==> config.mk <==
export PLATFORM = ihp-sg13g2
export DESIGN_NAME = mem_arbiter
export DESIGN_NICKNAME = d
export VERILOG_FILES = /design/src/rtl/mem_arbiter_pkg.sv /design/src/rtl/mem_port_sel.sv /design/src/rtl/mem_arbiter.sv
export SDC_FILE = /design/constraint.sdc
export NUM_CORES = 1
export LEC_CHECK = 0
export ABC_AREA = 1
export BUFFER_PORTS_ARGS = -buffer_cell sg13g2_buf_2
export CAP_MARGIN = 10
export CORE_MARGIN = 20
export CORE_UTILIZATION = 38
export CTS_CLUSTER_SIZE = 4
export DETAILED_ROUTE_END_ITERATION = 10
export MAX_ROUTING_LAYER = Metal4
export PLACE_DENSITY = 0.65
export SYNTH_ARGS = -nofsm -noshare
export SYNTH_HDL_FRONTEND = slang
export SYNTH_SLANG_ARGS = --single-unit
export TNS_END_PERCENT = 5
==> constraint.sdc <==
create_clock -name clk -period 7.13 [get_ports clk]
set_input_delay 0.713 -clock clk [delete_from_list [all_inputs] [get_ports clk]]
set_output_delay 0.713 -clock clk [all_outputs]
set_load 0.005 [all_outputs]
==> src/rtl/mem_arbiter_pkg.sv <==
// Shared constants for the main-memory arbiter: FSM encodings, default memory
// word size and a constant-foldable ceil(log2) helper.
package mem_arbiter_pkg;

  localparam logic [1:0] MA_IDLE = 2'd0;
  localparam logic [1:0] MA_BUSY = 2'd1;
  localparam logic [1:0] MA_RESP = 2'd2;

  localparam int MAIN_MEMORY_READ_SIZE = 32;

  function automatic int clog2(input int value);
    int r;
    r = 0;
    while ((1 << r) < value) r++;
    return r;
  endfunction

endpackage

==> src/rtl/mem_port_sel.sv <==
// Combinational winner select: fixed priority (lowest index) or round-robin
// starting at ptr. Produces a one-hot grant and the matching binary index.
module mem_port_sel #(
  parameter int NUM_PORTS = 2,
  parameter int RR_MODE   = 0,
  parameter int PTR_W     = 1
) (
  input  logic [NUM_PORTS-1:0] req,
  input  logic [PTR_W-1:0]     ptr,
  output logic [NUM_PORTS-1:0] grant,
  output logic [PTR_W-1:0]     index
);

  logic             found;
  logic [PTR_W-1:0] cand;

  // NOTE: every always_comb output gets a default first so no latch is inferred.
  always_comb begin
    grant = '0;
    index = '0;
    found = 1'b0;
    cand  = '0;
    for (int i = 0; i < NUM_PORTS; i++) begin
      cand = (RR_MODE != 0) ? PTR_W'((int'(ptr) + i) % NUM_PORTS) : PTR_W'(i);
      if (!found && req[cand]) begin
        found       = 1'b1;
        grant[cand] = 1'b1;
        index       = cand;
      end
    end
  end

endmodule

==> src/rtl/mem_arbiter.sv <==
// Registered request/response arbiter between NUM_PORTS requesters and one
// main-memory port, with a BUSY timeout that recovers from a stalled memory.
module mem_arbiter
  import mem_arbiter_pkg::*;
#(
  parameter int NUM_PORTS = 2,
  parameter int ADDR_W    = 32,
  parameter int DATA_W    = MAIN_MEMORY_READ_SIZE,
  parameter int RR_MODE   = 0,
  parameter int TIMEOUT   = 255
) (
  input  logic                        clk,
  input  logic                        rst,
  input  logic [NUM_PORTS-1:0]        req,
  input  logic [NUM_PORTS-1:0]        req_we,
  input  logic [NUM_PORTS*ADDR_W-1:0] req_addr,
  input  logic [NUM_PORTS*DATA_W-1:0] req_wdata,
  output logic [NUM_PORTS-1:0]        rsp_valid,
  output logic                        rsp_err,
  output logic [DATA_W-1:0]           rsp_rdata,
  output logic [ADDR_W-1:0]           mem_addr,
  output logic [DATA_W-1:0]           mem_wdata,
  output logic                        mem_re,
  output logic                        mem_wr,
  input  logic                        mem_ready,
  input  logic [DATA_W-1:0]           mem_rdata
);

  localparam int PTR_W = (NUM_PORTS > 1) ? clog2(NUM_PORTS) : 1;
  localparam int CNT_W = (TIMEOUT > 0) ? clog2(TIMEOUT + 1) : 1;
  localparam logic [CNT_W-1:0] CNT_LAST = CNT_W'((TIMEOUT > 0) ? TIMEOUT - 1 : 0);

  logic [1:0]           state;
  logic [PTR_W-1:0]     ptr;
  logic [PTR_W-1:0]     sel;
  logic                 sel_we;
  logic [CNT_W-1:0]     count;
  logic [NUM_PORTS-1:0] win_grant;
  logic [PTR_W-1:0]     win_idx;

  mem_port_sel #(
    .NUM_PORTS (NUM_PORTS),
    .RR_MODE   (RR_MODE),
    .PTR_W     (PTR_W)
  ) u_sel (
    .req   (req),
    .ptr   (ptr),
    .grant (win_grant),
    .index (win_idx)
  );

  // NOTE: sequential state is assigned with <= only, so every register samples
  // pre-edge values regardless of statement order.
  always_ff @(posedge clk or posedge rst) begin
    if (rst) begin
      state     <= MA_IDLE;
      ptr       <= '0;
      sel       <= '0;
      sel_we    <= 1'b0;
      count     <= '0;
      rsp_valid <= '0;
      rsp_err   <= 1'b0;
      rsp_rdata <= '0;
      mem_addr  <= '0;
      mem_wdata <= '0;
      mem_re    <= 1'b0;
      mem_wr    <= 1'b0;
    end else begin
      rsp_valid <= '0;
      case (state)
        MA_IDLE: begin
          if (|win_grant) begin
            sel       <= win_idx;
            sel_we    <= req_we[win_idx];
            mem_addr  <= req_addr[win_idx*ADDR_W +: ADDR_W];
            mem_wdata <= req_wdata[win_idx*DATA_W +: DATA_W];
            mem_re    <= ~req_we[win_idx];
            mem_wr    <= req_we[win_idx];
            count     <= '0;
            ptr       <= (win_idx == PTR_W'(NUM_PORTS - 1)) ? '0 : win_idx + 1'b1;
            state     <= MA_BUSY;
          end
        end
        MA_BUSY: begin
          if (mem_ready) begin
            mem_re    <= 1'b0;
            mem_wr    <= 1'b0;
            rsp_rdata <= sel_we ? '0 : mem_rdata;
            rsp_err   <= 1'b0;
            rsp_valid <= NUM_PORTS'(1) << sel;
            state     <= MA_RESP;
          end else if (TIMEOUT != 0 && count == CNT_LAST) begin
            // Abort after TIMEOUT strobe cycles without completion.
            mem_re    <= 1'b0;
            mem_wr    <= 1'b0;
            rsp_rdata <= '0;
            rsp_err   <= 1'b1;
            rsp_valid <= NUM_PORTS'(1) << sel;
            state     <= MA_RESP;
          end else begin
            count <= count + 1'b1;
          end
        end
        MA_RESP: state <= MA_IDLE;
        default: state <= MA_IDLE;
      endcase
    end
  end

endmodule

=== Word-level counts from Yosys, hierarchy flattened ===
Index checks and enable logic that the tools add are counted.

* Input bits: 167
* Register bits: 113
* Word-level logic and storage cells: 60

* Order comparisons: 1
* Add/sub/neg operators: 1
* Shift-type cells: 3
* Reduce and logical (&&, ||, !) cells: 11
* Multiplexer cells: 26
* Bitwise logic cells: 1
* Equality and inequality tests: 6

{| class="wikitable"
|+ Operators with widths
! operator !! count
|-
| $shiftx 64x7->32 || 2
|-
| $mux 32 || 3
|-
| $mux 8 || 3
|-
| $pmux 8 s2 || 1
|-
| $mux 2 || 6
|-
| $mux 1 || 10
|-
| $add 8x1->8 const B || 1
|-
| $eq 8x8->1 const B || 1
|-
| $ne 2x2->1 const B || 3
|-
| $reduce_and 2->1 || 3
|-
| $pmux 1 s2 || 2
|-
| $pmux 2 s2 || 1
|-
| $reduce_and 4->1 || 1
|-
| $reduce_bool 2->1 || 2
|-
| $ne 3x3->1 const B || 1
|-
| $reduce_and 3->1 || 1
|-
| $eq 2x1->1 const B || 1
|-
| $logic_not 2->1 || 1
|-
| $lt 1x2->1 const B || 1
|-
| $reduce_or 2->1 || 1
|-
| $shl 1x1->2 const A || 1
|-
| $logic_and 1x1->1 || 1
|-
| $logic_not 1->1 || 1
|-
| $not 1->1 || 1
|}

=== Depth between registers and ports, before layout ===
Gate-level depths: netlist of run 1.

* Depth in word-level cells: 9
* Mapped depth: 10

=== Cells and area by module ===
A second synthesis of run 1 with hierarchy kept.

* Cells, all modules: 589
* Area, all modules: 9547.2 µm²

{| class="wikitable"
|+ By module, submodules not included
! module !! area an instance (µm²) !! seq. area each (µm²) !! cells an instance !! times used
|-
| mem_arbiter || 9514.5 || 5584.7 || 585 || 1
|-
| mem_port_sel || 32.7 || 0.0 || 4 || 1
|}

=== Least setup slack after synthesis of run 1 ===
No wires, ideal clock.

* Path type: in2reg
* Start point: input port req[1]
* End point: register count[0]
* Setup time: 0.118 ns
* Path buffers: 3
* Data required time: 7.012 ns
* Path slack: 5.730 ns
* Arrival time: 1.282 ns
* Stages on the path: 6
* Path through: o21ai_1 -> buf_16 -> buf_8 -> buf_8 -> nand3_1 -> nand2_1

* Word-level cells in the longest chain between the ends: 5

{| class="wikitable"
|+ Ends and longest elaborated chain
! item !! line !! text
|-
| start, declared || mem_arbiter.sv:14 || <nowiki>input logic [NUM_PORTS-1:0] req,</nowiki>
|-
| $logic_and 1x1->1 || mem_port_sel.sv:25 || <nowiki>if (!found && req[cand]) begin</nowiki>
|-
| $mux 1 || mem_port_sel.sv:25 ||
|-
| $reduce_or 2->1 || mem_arbiter.sv:72 || <nowiki>if (|win_grant) begin</nowiki>
|-
| $ne 2x2->1 (no line) || n/a ||
|-
| $reduce_and 4->1 (no line) || n/a ||
|-
| end signal, assigned || mem_arbiter.sv:101 || <nowiki>count <= count + 1'b1;</nowiki>
|-
| end, declared || mem_arbiter.sv:37 || <nowiki>logic [CNT_W-1:0] count;</nowiki>
|}

Every way passes these cells.
A chain may end at the register's enable or synchronous reset.

=== Final worst setup path of run 1 ===
* Start point: input port req[0]
* End point: register mem_addr[0]

* Word-level cells in the longest chain between the ends: 6
* Elaborated cells on any way between the ends: 7
* Those cells by class: shift (1); mux (2); reduce/logical (4)

{| class="wikitable"
|+ Ends and longest elaborated chain
! item !! line !! text
|-
| $mux 1 * || mem_port_sel.sv:25 ||
|-
| branches (longest 5 deep; another with $shiftx 64x7->32) || n/a ||
|-
| end signal, assigned || mem_arbiter.sv:75 || <nowiki>mem_addr <= req_addr[win_idx*ADDR_W +: ADDR_W];</nowiki>
|-
| end, declared || mem_arbiter.sv:21 || <nowiki>output logic [ADDR_W-1:0] mem_addr,</nowiki>
|}

Mark *: on every way between the ends.

==> Flow_metrics.wiki, run 1 <==
{| class="wikitable"
! Metric !! Value
|-
| Result of the run || finished with violations
|-
| Violated checks || fanout limit
|-
| Total global routing overflow || 0
|-
| Share of cells above drive strength 1 || 33.9%
|-
| Average wire per standard cell || about 27 um
|-
| Wire length of the first global-routing pass || approximately 39000 um
|-
| Final setup violation count || 0
|-
| Worst path top cell family by delay || buffers and inverters
|-
| Average footprint of a synthesized cell || ~16 um^2
|-
| Start point of the critical path || req[0]
|-
| Metal3 wire length || between 10000 and 15000 um
|-
| Count of max-cap constraint violations || 0
|-
| Number of iterations in the first detailed-routing pass || 4
|-
| Most area-hungry cell type in the Yosys netlist || sg13g2_dfrbpq_1
|-
| Final estimated routing congestion in global placement || around 0.8
|-
| Quantity of hold-fixing buffers added after cts || 0
|-
| Pin count of the biggest net entering global routing || 17
|-
| Post-layout instance area || 13700 um^2
|-
| Starting density of the core || around 39%
|-
| Global-route track usage on Metal4 || 0%
|-
| Max Clk Rate || between 500 and 600 MHz
|-
| Number of register bits inferred by synthesis || 113
|-
| Clock root buffer master || sg13g2_buf_8
|-
| Share of synthesized area occupied by flip-flops and latches || between 50% and 60%
|-
| Post-detailed-route count of antenna-violating nets || 0
|-
| Synth-to-Final Area Change || 41.0%
|-
| Routed length on Metal4 || roughly 180 um
|-
| Combinational cell fraction of total power || 21.2%
|-
| Most area-consuming cells after synthesis || sg13g2_dfrbpq_1 57%, sg13g2_nand2_1 12%, sg13g2_a22oi_1 7.2%, sg13g2_a21oi_1 6.3%, sg13g2_inv_1 4.1%
|-
| Initial antenna violation count || 0
|-
| Count of cells along the worst register-to-register path || 14
|-
| Most Frequent Cell on Critical Path || sg13g2_buf_1
|-
| Max IR drop VDD || 2.93 mV
|-
| Worst flop-to-flop path startpoint || count[0]
|-
| Slowest CP cell || sg13g2_buf_1
|-
| P_leak || around 0.79 uW
|-
| Wl on Metal2 || ~12000 um
|-
| Total Nets Final || around 1100
|-
| Number of levels the H-tree was split into || 5
|-
| Worst Path Class, Setup || in2reg
|-
| Internal power contribution || 2160 uW
|-
| Path class of the lowest-slack min-delay path || reg2reg
|-
| Die Width || approximately 200 um
|-
| Synth unique cells || 21
|-
| Critical Path Max Stage Delay || between 150 and 200 ps
|-
| Core footprint || 24700 um^2
|-
| Initial drt markers || 166
|-
| Combined global-route utilization of all metal layers || approximately an eighth
|-
| Metal2 Use GR || around a fifth
|-
| Placed Instance Area || approximately 12000 um^2
|-
| Clock Sink Count || 113
|-
| Height of the die || between 150 and 200 um
|-
| Row cnt || 41
|-
| Number of global-route vias before repair || 5718
|-
| Die outline area || ~40000 um^2
|-
| Later-pin clock latency in the skew report || around 370 ps
|-
| Register-to-register setup slack || approximately 5300 ps
|-
| Sequential power share || 46.1%
|-
| Buffer depth of the longest clock path || 3
|-
| Number of cells upsized or downsized after cts || 0
|-
| IO Port Bufs || between 200 and 300
|-
| Setup repair after global routing missed its margin || no
|-
| Net count of the mapped netlist || about 760
|-
| Critical Path Fanout Max || 8
|-
| Number of tap cells added at floorplan || 0
|-
| Critical path startpoint category || input pin
|-
| Clock skew || roughly 8.3 ps
|-
| Worst hold slack || ~260 ps
|-
| Crit. path cell count || 11
|-
| Setup total negative slack || 0 ps
|-
| Power dissipated by switching net loads || 675 uW
|-
| Gate count after technology mapping || just under 600
|-
| Period utilisation layout || between 20% and 30%
|-
| Leading cell types in the layout, fill and taps excluded || 267 x sg13g2_buf_2, 156 x sg13g2_nand2_1, 113 x sg13g2_dfrbpq_1, 88 x sg13g2_inv_1, 75 x sg13g2_buf_1
|-
| Top-Level Pins || 268
|-
| Number of buffers added by the clock tree synthesis step || 49
|-
| Pwr Density || between 200 and 250 nW/um^2
|-
| Worst-path clk slew || around 20 ps
|-
| Layer with the highest usage after global routing || Metal2
|-
| Pins over their fanout limit || 1
|-
| Vias after detailed routing || between 5000 and 6000
|-
| Data arrival time of the critical path || between 2000 and 2500 ps
|-
| Remaining design rule violation count || 0
|-
| TritonCTS clock tree || built
|-
| Post-synth top area share || between 50% and 60%
|-
| Endpoint of the most critical setup path || mem_addr[0]
|-
| Critical path cell sequence || buf_2 > nand2b_1 > inv_2 > buf_1 > buf_1 > buf_1 > buf_1 > buf_1 > buf_1 > nand2_1 > a22oi_1
|-
| Number of post-CTS setup repair buffers || 0
|-
| Most common cell after layout, fill and taps aside || sg13g2_buf_2
|-
| Final Hold Vio Count || 0
|-
| Post-route minimum period || a little under 2000 ps
|-
| Slew at the pin closest to its max-slew limit || approximately 220 ps
|-
| Post-Synthesis Cell Area || between 9000 and 10000 um^2
|-
| Warning count from the yosys run || 1
|-
| Req. time, crit path || roughly 7400 ps
|-
| Detailed-route vias per instance || 5.41
|-
| Worst slew margin || 91.2%
|-
| Pins over their slew limit || 0
|-
| Critical path endpoint category || flip-flop
|-
| CP Buf/Inv Count || 8
|-
| ANT cells || 0
|-
| Clock power frac || ~33%
|-
| Half-perimeter wire length after placement || between 20000 and 25000 um
|-
| Final WL || 26200 um
|-
| Switching power share of the total || a little under a quarter
|-
| Destination of the worst register-to-register timing path || rsp_rdata[9]
|-
| Fraction of Metal3 tracks used by global routing || between 10% and 20%
|-
| Total power consumption of the routed design || ~2800 uW
|}
## cell families (layout without fill, tap and decap cells)
family	after synthesis	after routing	share of synthesized area (%)
and+or+nand+nor	198	198	15.6
AOI/OAI and AO/OA	167	167	16.8
buffers and inverters	116	480	10.2
DFF	113	113	57.2
muxes	1	1	0.187
## synthesized netlist by cell type
cell             instances
sg13g2_buf_16            1
sg13g2_o21ai_1          36
sg13g2_buf_2            19
sg13g2_nand2b_1          5
sg13g2_a22oi_1          64
sg13g2_nor2b_1           5
sg13g2_mux2_1            1
sg13g2_nand2_1         156
sg13g2_nor2_2            2
sg13g2_nor2b_2           1
sg13g2_nor3_1            3
sg13g2_inv_1            73
sg13g2_buf_1             4
sg13g2_inv_2             1
sg13g2_nand2_2           5
sg13g2_buf_4            10
sg13g2_dfrbpq_1        113
sg13g2_nor2_1            9
sg13g2_buf_8             8
sg13g2_a21oi_1          67
sg13g2_nand3_1          12
## flip-flops by register name, indices dropped and copies added, names as in the netlist
register and flops:
sel_we 1, state 2, sel 1, count 8
rsp_valid 2, mem_re 1, mem_wr 1, mem_wdata 32
rsp_err 1, mem_addr 32, rsp_rdata 32
## layer usage
metal	vias up	part of all wire [%]
Metal1	2772	-
Metal2	2368	47
Metal3	46	53
Metal4	0	0.69
Metal5	-	0
## power by group through the flow
stage | clock (uW) | sequential [uW] | combinational [uW]
after floorplan | 0 | 1310 | 324
after global placement | 0 | 1310 | 594
after detailed placement | 0 | 1310 | 606
after CTS | 940 | 1310 | 606
after global routing | 977 | 1330 | 673
final | 930 | 1310 | 601
## metrics by stage
stage / utilization [%] / cells / setup WS [ps]
6_report: 55.3 / 959 / 5170
5_1_grt: 55.3 / 959 / 5020
4_1_cts: 55.3 / 959 / 5190
3_5_place_dp: 48.9 / 895 / 4790
3_3_place_gp: 48.9 / 895 / 4860
2_1_floorplan: - / 595 / 4270
## how the worst min path moves through the flow
stage	from	to	cells after the start
floorplan	sel	rsp_valid[0]	1
global placement	sel	rsp_valid[0]	1
detailed placement	sel	rsp_valid[0]	1
CTS	sel	rsp_valid[0]	1
global route	sel	rsp_valid[0]	1
finish	sel	rsp_valid[0]	1
## final cells by class
cell class / instances / area [um^2]
clock buffer: 49 / 1500
clock inverter: 15 / 81.6
fill: 1371 / 11000
inverter: 74 / 405
multi-input combinational: 366 / 3160
sequential: 113 / 5540
timing repair buffer: 342 / 2970
No activity file was read; power rests on OpenSTA's default activity.
==> inputs of run 2 (changes only) <==
ABC_AREA = 0   (was 1)
PLACE_DENSITY = 0.64   (was 0.65)
clock period = 2.05 ns   (was 7.13 ns; I/O delays follow)
==> run 2 against run 1 <==
Effect of this change:
- the run still ends with fanout limit unresolved
- critical path depth fell by 4
- final cell count fell by 19%
- setup slack got worse by 4600 ps
- via count shrank 20%
- clock power rose to 3.5 times the previous value
- synthesized area rose by 0.96%
- non-clock buffer count is 14 lower
- wire length decreased by 7.1%
- hold slack lost 210 ps
- register-to-register slack got worse by 4700 ps
- global-route usage fell by 0.78 points
- largest cell class unchanged
- largest power group unchanged
==> Flow_metrics.wiki, run 2 <==
{| class="wikitable"
! Metric !! Value
|-
| Number of levels the H-tree was split into || 5
|-
| Final setup violation count || 0
|-
| Core footprint || about 25000 um^2
|-
| Clock power frac || between 30 and 40%
|-
| Wl on Metal2 || about 12000 um
|-
| Pins over their fanout limit || 1
|-
| Count of max-cap constraint violations || 0
|-
| Synth unique cells || 28
|-
| Req. time, crit path || between 2000 and 2500 ps
|-
| Pin count of the biggest net entering global routing || 17
|-
| Critical Path Fanout Max || 7
|-
| Post-Synthesis Cell Area || 9780 um^2
|-
| Later-pin clock latency in the skew report || approximately 370 ps
|-
| Most area-hungry cell type in the Yosys netlist || sg13g2_dfrbpq_1
|-
| Warning count from the yosys run || 1
|-
| Post-layout instance area || between 10000 and 15000 um^2
|-
| Top Registers || mem_addr x32, mem_wdata x32, rsp_rdata x32
|-
| Worst Path Class, Setup || in2reg
|-
| Clock Sink Count || around 110
|-
| Share of synthesized area occupied by flip-flops and latches || 56.6%
|-
| Die outline area || between 40000 and 50000 um^2
|-
| Result of the run || finished with violations
|-
| Synth-to-Final Area Change || 42.5%
|-
| Total Nets Final || 926
|-
| Placed Instance Area || 12300 um^2
|-
| Starting density of the core || between 30% and 40%
|-
| IO Port Bufs || between 200 and 300
|-
| Period utilisation layout || a little under three quarters
|-
| Clock skew || 14.3 ps
|-
| Setup repair after global routing missed its margin || no
|-
| Initial drt markers || around 100
|-
| Detailed-route vias per instance || 5.40
|-
| Destination of the worst register-to-register timing path || rsp_rdata[17]
|-
| Net count of the mapped netlist || between 500 and 600
|-
| Vias after detailed routing || 4171
|-
| Remaining design rule violation count || 0
|-
| Final estimated routing congestion in global placement || between 0.7 and 0.8
|-
| Clock root buffer master || sg13g2_buf_8
|-
| Leading cell types in the layout, fill and taps excluded || 272 x sg13g2_buf_2, 163 x sg13g2_mux2_1, 113 x sg13g2_dfrbpq_1, 51 x sg13g2_buf_1, 37 x sg13g2_and2_1
|-
| Post-route minimum period || between 1000 and 1500 ps
|-
| Most area-consuming cells after synthesis || sg13g2_dfrbpq_1 57%, sg13g2_mux2_1 30%, sg13g2_and2_1 3.4%, sg13g2_buf_16 1.4%, sg13g2_buf_1 0.74%
|-
| Initial antenna violation count || 0
|-
| Power dissipated by switching net loads || between 2000 and 2500 uW
|-
| Switching power share of the total || 21.2%
|-
| Violated checks || fanout limit
|-
| Gate count after technology mapping || slightly above 400
|-
| Die Width || 200 um
|-
| Critical path endpoint category || flip-flop
|-
| Placed cells || around 710
|-
| ANT cells || 0
|-
| Max IR drop VDD || roughly 6.4 mV
|-
| Setup total negative slack || 0 ps
|-
| Fill count || between 1000 and 1500
|-
| Sequential power share || 46.2%
|-
| Worst slew margin || between 80% and 90%
|-
| Worst-path clk slew || 20 ps
|-
| Routed length on Metal4 || 112 um
|-
| Post-detailed-route count of antenna-violating nets || 0
|-
| Register-to-register setup slack || ~620 ps
|-
| Slew at the pin closest to its max-slew limit || 389 ps
|-
| Post-synth top area share || between 50% and 60%
|-
| Utilization of the core after routing || 56.2%
|-
| Count of cells along the worst register-to-register path || 6
|-
| Combined global-route utilization of all metal layers || between 10% and 20%
|-
| Number of global-route vias before repair || roughly 5000
|-
| TritonCTS clock tree || built
|-
| Dominant register cell in the synthesized netlist || sg13g2_dfrbpq_1
|-
| Number of buffers added by the clock tree synthesis step || just under 50
|-
| Data arrival time of the critical path || about 1700 ps
|-
| Share of cells above drive strength 1 || 42.6%
|-
| Worst flop-to-flop path startpoint || count[1]
|-
| Critical path startpoint category || input pin
|-
| P_leak || roughly 0.79 uW
|-
| Worst hold endpoint || sel
|-
| Final Hold Vio Count || 0
|-
| Average wire per standard cell || between 30 and 40 um
|-
| Metal3 wire length || between 10000 and 15000 um
|-
| Total global routing overflow || 0
|-
| Path class of the lowest-slack min-delay path || in2reg
|-
| Worst hold slack || ~52 ps
|-
| Most common cell after layout, fill and taps aside || sg13g2_buf_2
|-
| Internal power contribution || ~8000 uW
|-
| Count of cells along the worst hold path || 3
|-
| Pins over their slew limit || 0
|-
| Wire length of the first global-routing pass || roughly 36000 um
|-
| Height of the die || 200 um
|-
| Row cnt || 41
|-
| Hold Crit Start || req[1]
|-
| Final WL || 24400 um
|-
| Quantity of hold-fixing buffers added after cts || 2
|-
| Max Clk Rate || 678 MHz
|-
| Fin cells || roughly 770
|-
| Number of tap cells added at floorplan || 0
|-
| Number of register bits inferred by synthesis || 113
|-
| Buffer depth of the longest clock path || 3
|-
| Leading post-synthesis cells by instance count || 163 x sg13g2_mux2_1, 113 x sg13g2_dfrbpq_1, 37 x sg13g2_and2_1
|-
| Average footprint of a synthesized cell || about 24 um^2
|-
| Most used standard cell by instance count after synthesis || sg13g2_mux2_1
|-
| Number of cells upsized or downsized after cts || 0
|-
| Combinational cell fraction of total power || 22.8%
|-
| Half-perimeter wire length after placement || around 20000 um
|-
| Pwr Density || about 750 nW/um^2
|-
| Top-Level Pins || between 200 and 300
|-
| Number of post-CTS setup repair buffers || 0
|-
| Number of iterations in the first detailed-routing pass || 4
|}
## run 2: cell count changes after synthesis, moves of 6 or more
| cell | previous run | this run |
|---|---|---|
| sg13g2_mux2_1 | 1 | 163 |
| sg13g2_nand2_1 | 156 | 6 |
| sg13g2_a21oi_1 | 67 | 3 |
| sg13g2_inv_1 | 73 | 11 |
| sg13g2_a22oi_1 | 64 | 6 |
| sg13g2_and2_1 | 0 | 37 |
| sg13g2_o21ai_1 | 36 | 8 |
| sg13g2_buf_2 | 19 | 8 |
| sg13g2_buf_4 | 10 | 3 |
| sg13g2_buf_8 | 8 | 1 |
| sg13g2_buf_1 | 4 | 10 |
## run 2: logic make-up (layout without fill, tap and decap cells)
group | Yosys count | in the layout | share of synthesized area (%)
buf+inv | 37 | 404 | 4.36
simple gates | 72 | 72 | 6.64
flops | 113 | 113 | 56.6
compound gates | 20 | 20 | 2.11
mux | 163 | 163 | 30.3
## run 2: layout make-up
cell class	count	area, um^2	share of cell area, %
inverters	12	79.8	0.573
clock buffers	49	1500	10.8
multi-input cells	255	3810	27.4
flip-flops and latches	113	5540	39.7
clock inverters	15	81.6	0.586
repair buffers	328	2910	20.9
## run 2: per-stage QoR
stage	total power, uW	setup slack, ps
2_1_floorplan	6110	647
3_3_place_gp	7220	567
3_5_place_dp	7270	533
4_1_cts	10500	570
5_1_grt	10900	451
6_report	10400	574
## run 2: worst max-delay path by stage
stage / startpoint / to / slack [ps] / cells after the start
after global routing: req[0] / mem_wdata[14] / 450 / 7
final: req[0] / mem_wdata[14] / 570 / 7
after global placement: req[1] / mem_wdata[11] / 570 / 6
after CTS: req[0] / mem_wdata[14] / 570 / 7
after detailed placement: req[1] / mem_wdata[14] / 530 / 6
after floorplan: rst / count[0] / 650 / 1
## run 2: worst max-delay path: stages
cell and delay, ps:
sg13g2_dlygate4sd3_1 360, sg13g2_buf_2 90, sg13g2_nor2b_1 310, sg13g2_buf_4 230
sg13g2_buf_1 190, sg13g2_mux2_1 210, sg13g2_mux2_1 110
## run 2: power by group through the flow
stage                     Combinational [uW]  Sequential, uW  Clock [uW]
final                                   2380            4820        3240
after global routing                    2610            4920        3410
after CTS                               2430            4840        3280
after detailed placement                2430            4830           0
after global placement                  2400            4820           0
after floorplan                         1330            4780           0
## run 2: per-layer routing
metal	track usage (%)	vias to the layer above	share of wire (%)
Metal1	-	2243	-
Metal2	18.5	1895	49
Metal3	14.5	33	50
Metal4	0	0	0.46
Metal5	-	-	0
==> inputs of run 3 (changes only) <==
PLACE_DENSITY = 0.67   (was 0.64)
clock period = 1.3 ns   (was 2.05 ns; I/O delays follow)
==> run 3 against run 2 <==
Effect of this change:
- first-iteration DRC count is 53% higher
- sequential share of layout area is 0.42 points lower
- power is 59% higher
- hold slack worse by 25 ps
- design area is 1.1% higher
- highest routed layer unchanged
- utilization is 0.59 points higher
- setup slack worse by 480 ps
- final cell count is 0.65% higher
- critical path depth is 1 lower
- sequential power is 57% higher
- the flow still finishes with violations (fanout limit)
==> Flow_metrics.wiki, run 3 (synthesis results as in run 2) <==
{| class="wikitable"
! Metric !! Value
|-
| Total global routing overflow || 0
|-
| Remaining design rule violation count || 0
|-
| Row cnt || approximately 40
|-
| Wire length of the first global-routing pass || 35600 um
|-
| Synth-to-Final Area Change || 44.0%
|-
| Number of levels the H-tree was split into || 5
|-
| Critical path endpoint category || flip-flop
|-
| Worst Path Class, Setup || reg2reg
|-
| Hold Crit Start || mem_rdata[8]
|-
| Critical path startpoint category || flip-flop
|-
| Pwr Density || 1180 nW/um^2
|-
| Combinational cell fraction of total power || approximately a quarter
|-
| Quantity of hold-fixing buffers added after cts || 4
|-
| Count of max-cap constraint violations || 0
|-
| ANT cells || 0
|-
| Buffer depth of the longest clock path || 3
|-
| Critical Path Max Stage Delay || about 210 ps
|-
| Worst flop-to-flop path startpoint || count[5]
|-
| Slew at the pin closest to its max-slew limit || just under 300 ps
|-
| Number of tap cells added at floorplan || 0
|-
| Max IR drop VDD || roughly 12 mV
|-
| Average wire per standard cell || 30.8 um
|-
| Setup repair after global routing missed its margin || no
|-
| Share of cells above drive strength 1 || 44.1%
|-
| Worst path top cell family by delay || simple AND/OR/NAND/NOR gates
|-
| Req. time, crit path || between 1500 and 2000 ps
|-
| Sequential power share || between 40% and 50%
|-
| Initial drt markers || 151
|-
| Count of cells along the worst register-to-register path || 6
|-
| Post-route minimum period || around 1200 ps
|-
| Pins over their fanout limit || 1
|-
| Utilization of the core after routing || 56.8%
|-
| Worst slew margin || between 80% and 90%
|-
| Crit. path cell count || 6
|-
| Clock power frac || a little under a third
|-
| Max Clk Rate || 826 MHz
|-
| Final Hold Vio Count || 0
|-
| Worst hold endpoint || rsp_rdata[8]
|-
| Final WL || about 24000 um
|-
| Data arrival time of the critical path || about 1500 ps
|-
| Count of cells along the worst hold path || 3
|-
| Slowest CP cell || sg13g2_dfrbpq_1
|-
| Die outline area || around 40000 um^2
|-
| Combined global-route utilization of all metal layers || 11.1%
|-
| Result of the run || finished with violations
|-
| TritonCTS clock tree || built
|-
| Clock root buffer master || sg13g2_buf_8
|-
| Clock skew || 6.40 ps
|-
| Power dissipated by switching net loads || 3490 uW
|-
| Period utilisation layout || slightly above 90%
|-
| Destination of the worst register-to-register timing path || rsp_rdata[24]
|-
| Top Registers || mem_addr x32, mem_wdata x32, rsp_rdata x32
|-
| Critical Path Fanout Max || 8
|-
| Number of cells upsized or downsized after cts || 0
|-
| Top-Level Pins || around 270
|-
| IO Port Bufs || 267
|-
| Fill count || ~1300
|-
| Die Width || ~200 um
|-
| CP Buf/Inv Count || 2
|-
| Number of buffers added by the clock tree synthesis step || 49
|-
| Number of global-route vias before repair || 4865
|-
| Leading cell types in the layout, fill and taps excluded || 281 x sg13g2_buf_2, 163 x sg13g2_mux2_1, 113 x sg13g2_dfrbpq_1, 40 x sg13g2_buf_1
|-
| Height of the die || 200 um
|-
| Detailed-route vias per instance || approximately 5.3
|-
| Switching power share of the total || about a fifth
|-
| Internal power contribution || around 13000 uW
|-
| Total Nets Final || between 900 and 1000
|-
| Pins over their slew limit || 0
|-
| Most common cell after layout, fill and taps aside || sg13g2_buf_2
|-
| Worst-path clk slew || around 20 ps
|-
| Number of iterations in the first detailed-routing pass || 4
|-
| Pin count of the biggest net entering global routing || 17
|-
| Critical path cell sequence || nand2_2 > or4_1 > a21o_2 > inv_8 > buf_2 > mux2_1
|-
| Final setup violation count || 0
|-
| Register-to-register setup slack || 90 ps
|-
| Setup total negative slack || 0 ps
|-
| Core footprint || about 25000 um^2
|-
| Final estimated routing congestion in global placement || ~0.81
|-
| Number of post-CTS setup repair buffers || 0
|-
| P_leak || 0.792 uW
|-
| Initial antenna violation count || 0
|-
| Path class of the lowest-slack min-delay path || in2reg
|-
| Vias after detailed routing || between 4000 and 5000
|-
| Post-detailed-route count of antenna-violating nets || 0
|-
| Violated checks || fanout limit
|-
| Starting density of the core || between 30% and 40%
|-
| Clock Sink Count || about 110
|-
| Half-perimeter wire length after placement || ~20000 um
|-
| Later-pin clock latency in the skew report || 360 ps
|}
[run 3: cell types whose count changed in the layout (fill, tap and decap cells not counted), sizes merged]
cell	delta
buf	+3
dlygate4sd3	+2
[run 3: metal layers]
metal	vias up	GRT usage, %	wire (um)
Metal5	-	-	0
Metal4	0	0	82
Metal3	19	14.2	11800
Metal2	1863	18.2	12100
Metal1	2259	-	-
[run 3: power by group through the flow]
stage          registers, uW  clock network, uW  logic, uW
2_1_floorplan           7530                  0       2100
3_3_place_gp            7610                  0       3860
3_5_place_dp            7610                  0       3950
4_1_cts                 7610               5140       3970
5_1_grt                 7730               5330       4240
6_report                7580               5070       3920
[run 3: final cells by class]
class | count | area (um^2) | area share, %
Timing Repair Buffer | 333 | 3060 | 21.7
Clock buffer | 49 | 1500 | 10.7
Multi-Input combinational cell | 255 | 3810 | 27.1
Sequential cell | 113 | 5540 | 39.3
Inverter | 12 | 83.5 | 0.593
Clock inverter | 15 | 81.6 | 0.580
[run 3: through the flow]
| stage | hold slack, ps | std cells | setup WS [ps] | power, uW | area, um^2 |
|---|---|---|---|---|---|
| after floorplan | 202 | 405 | 144 | 9630 | 9780 |
| after global placement | 276 | 709 | 115 | 11500 | 12400 |
| after detailed placement | 277 | 709 | 105 | 11600 | 12400 |
| after CTS | 0.979 | 777 | 84.5 | 16700 | 14100 |
| after global routing | 1.42 | 777 | 6.38 | 17300 | 14100 |
| final | 26.6 | 777 | 89.2 | 16600 | 14100 |
[run 3: tightest hold or removal path: stages]
cell and delay (ps):
sg13g2_buf_2 60, sg13g2_and2_1 60, sg13g2_mux2_1 100
[run 3: worst max-delay path by stage]
| stage | slack [ps] | end | start |
|---|---|---|---|
| final | 90 | rsp_rdata[24] | count[5] |
| after global placement | 120 | rsp_rdata[22] | count[3] |
| after floorplan | 140 | rsp_rdata[10] | count[1] |
| after CTS | 80 | rsp_rdata[22] | count[5] |
| after detailed placement | 100 | rsp_rdata[22] | count[3] |
| after global routing | 6 | rsp_rdata[22] | count[3] |
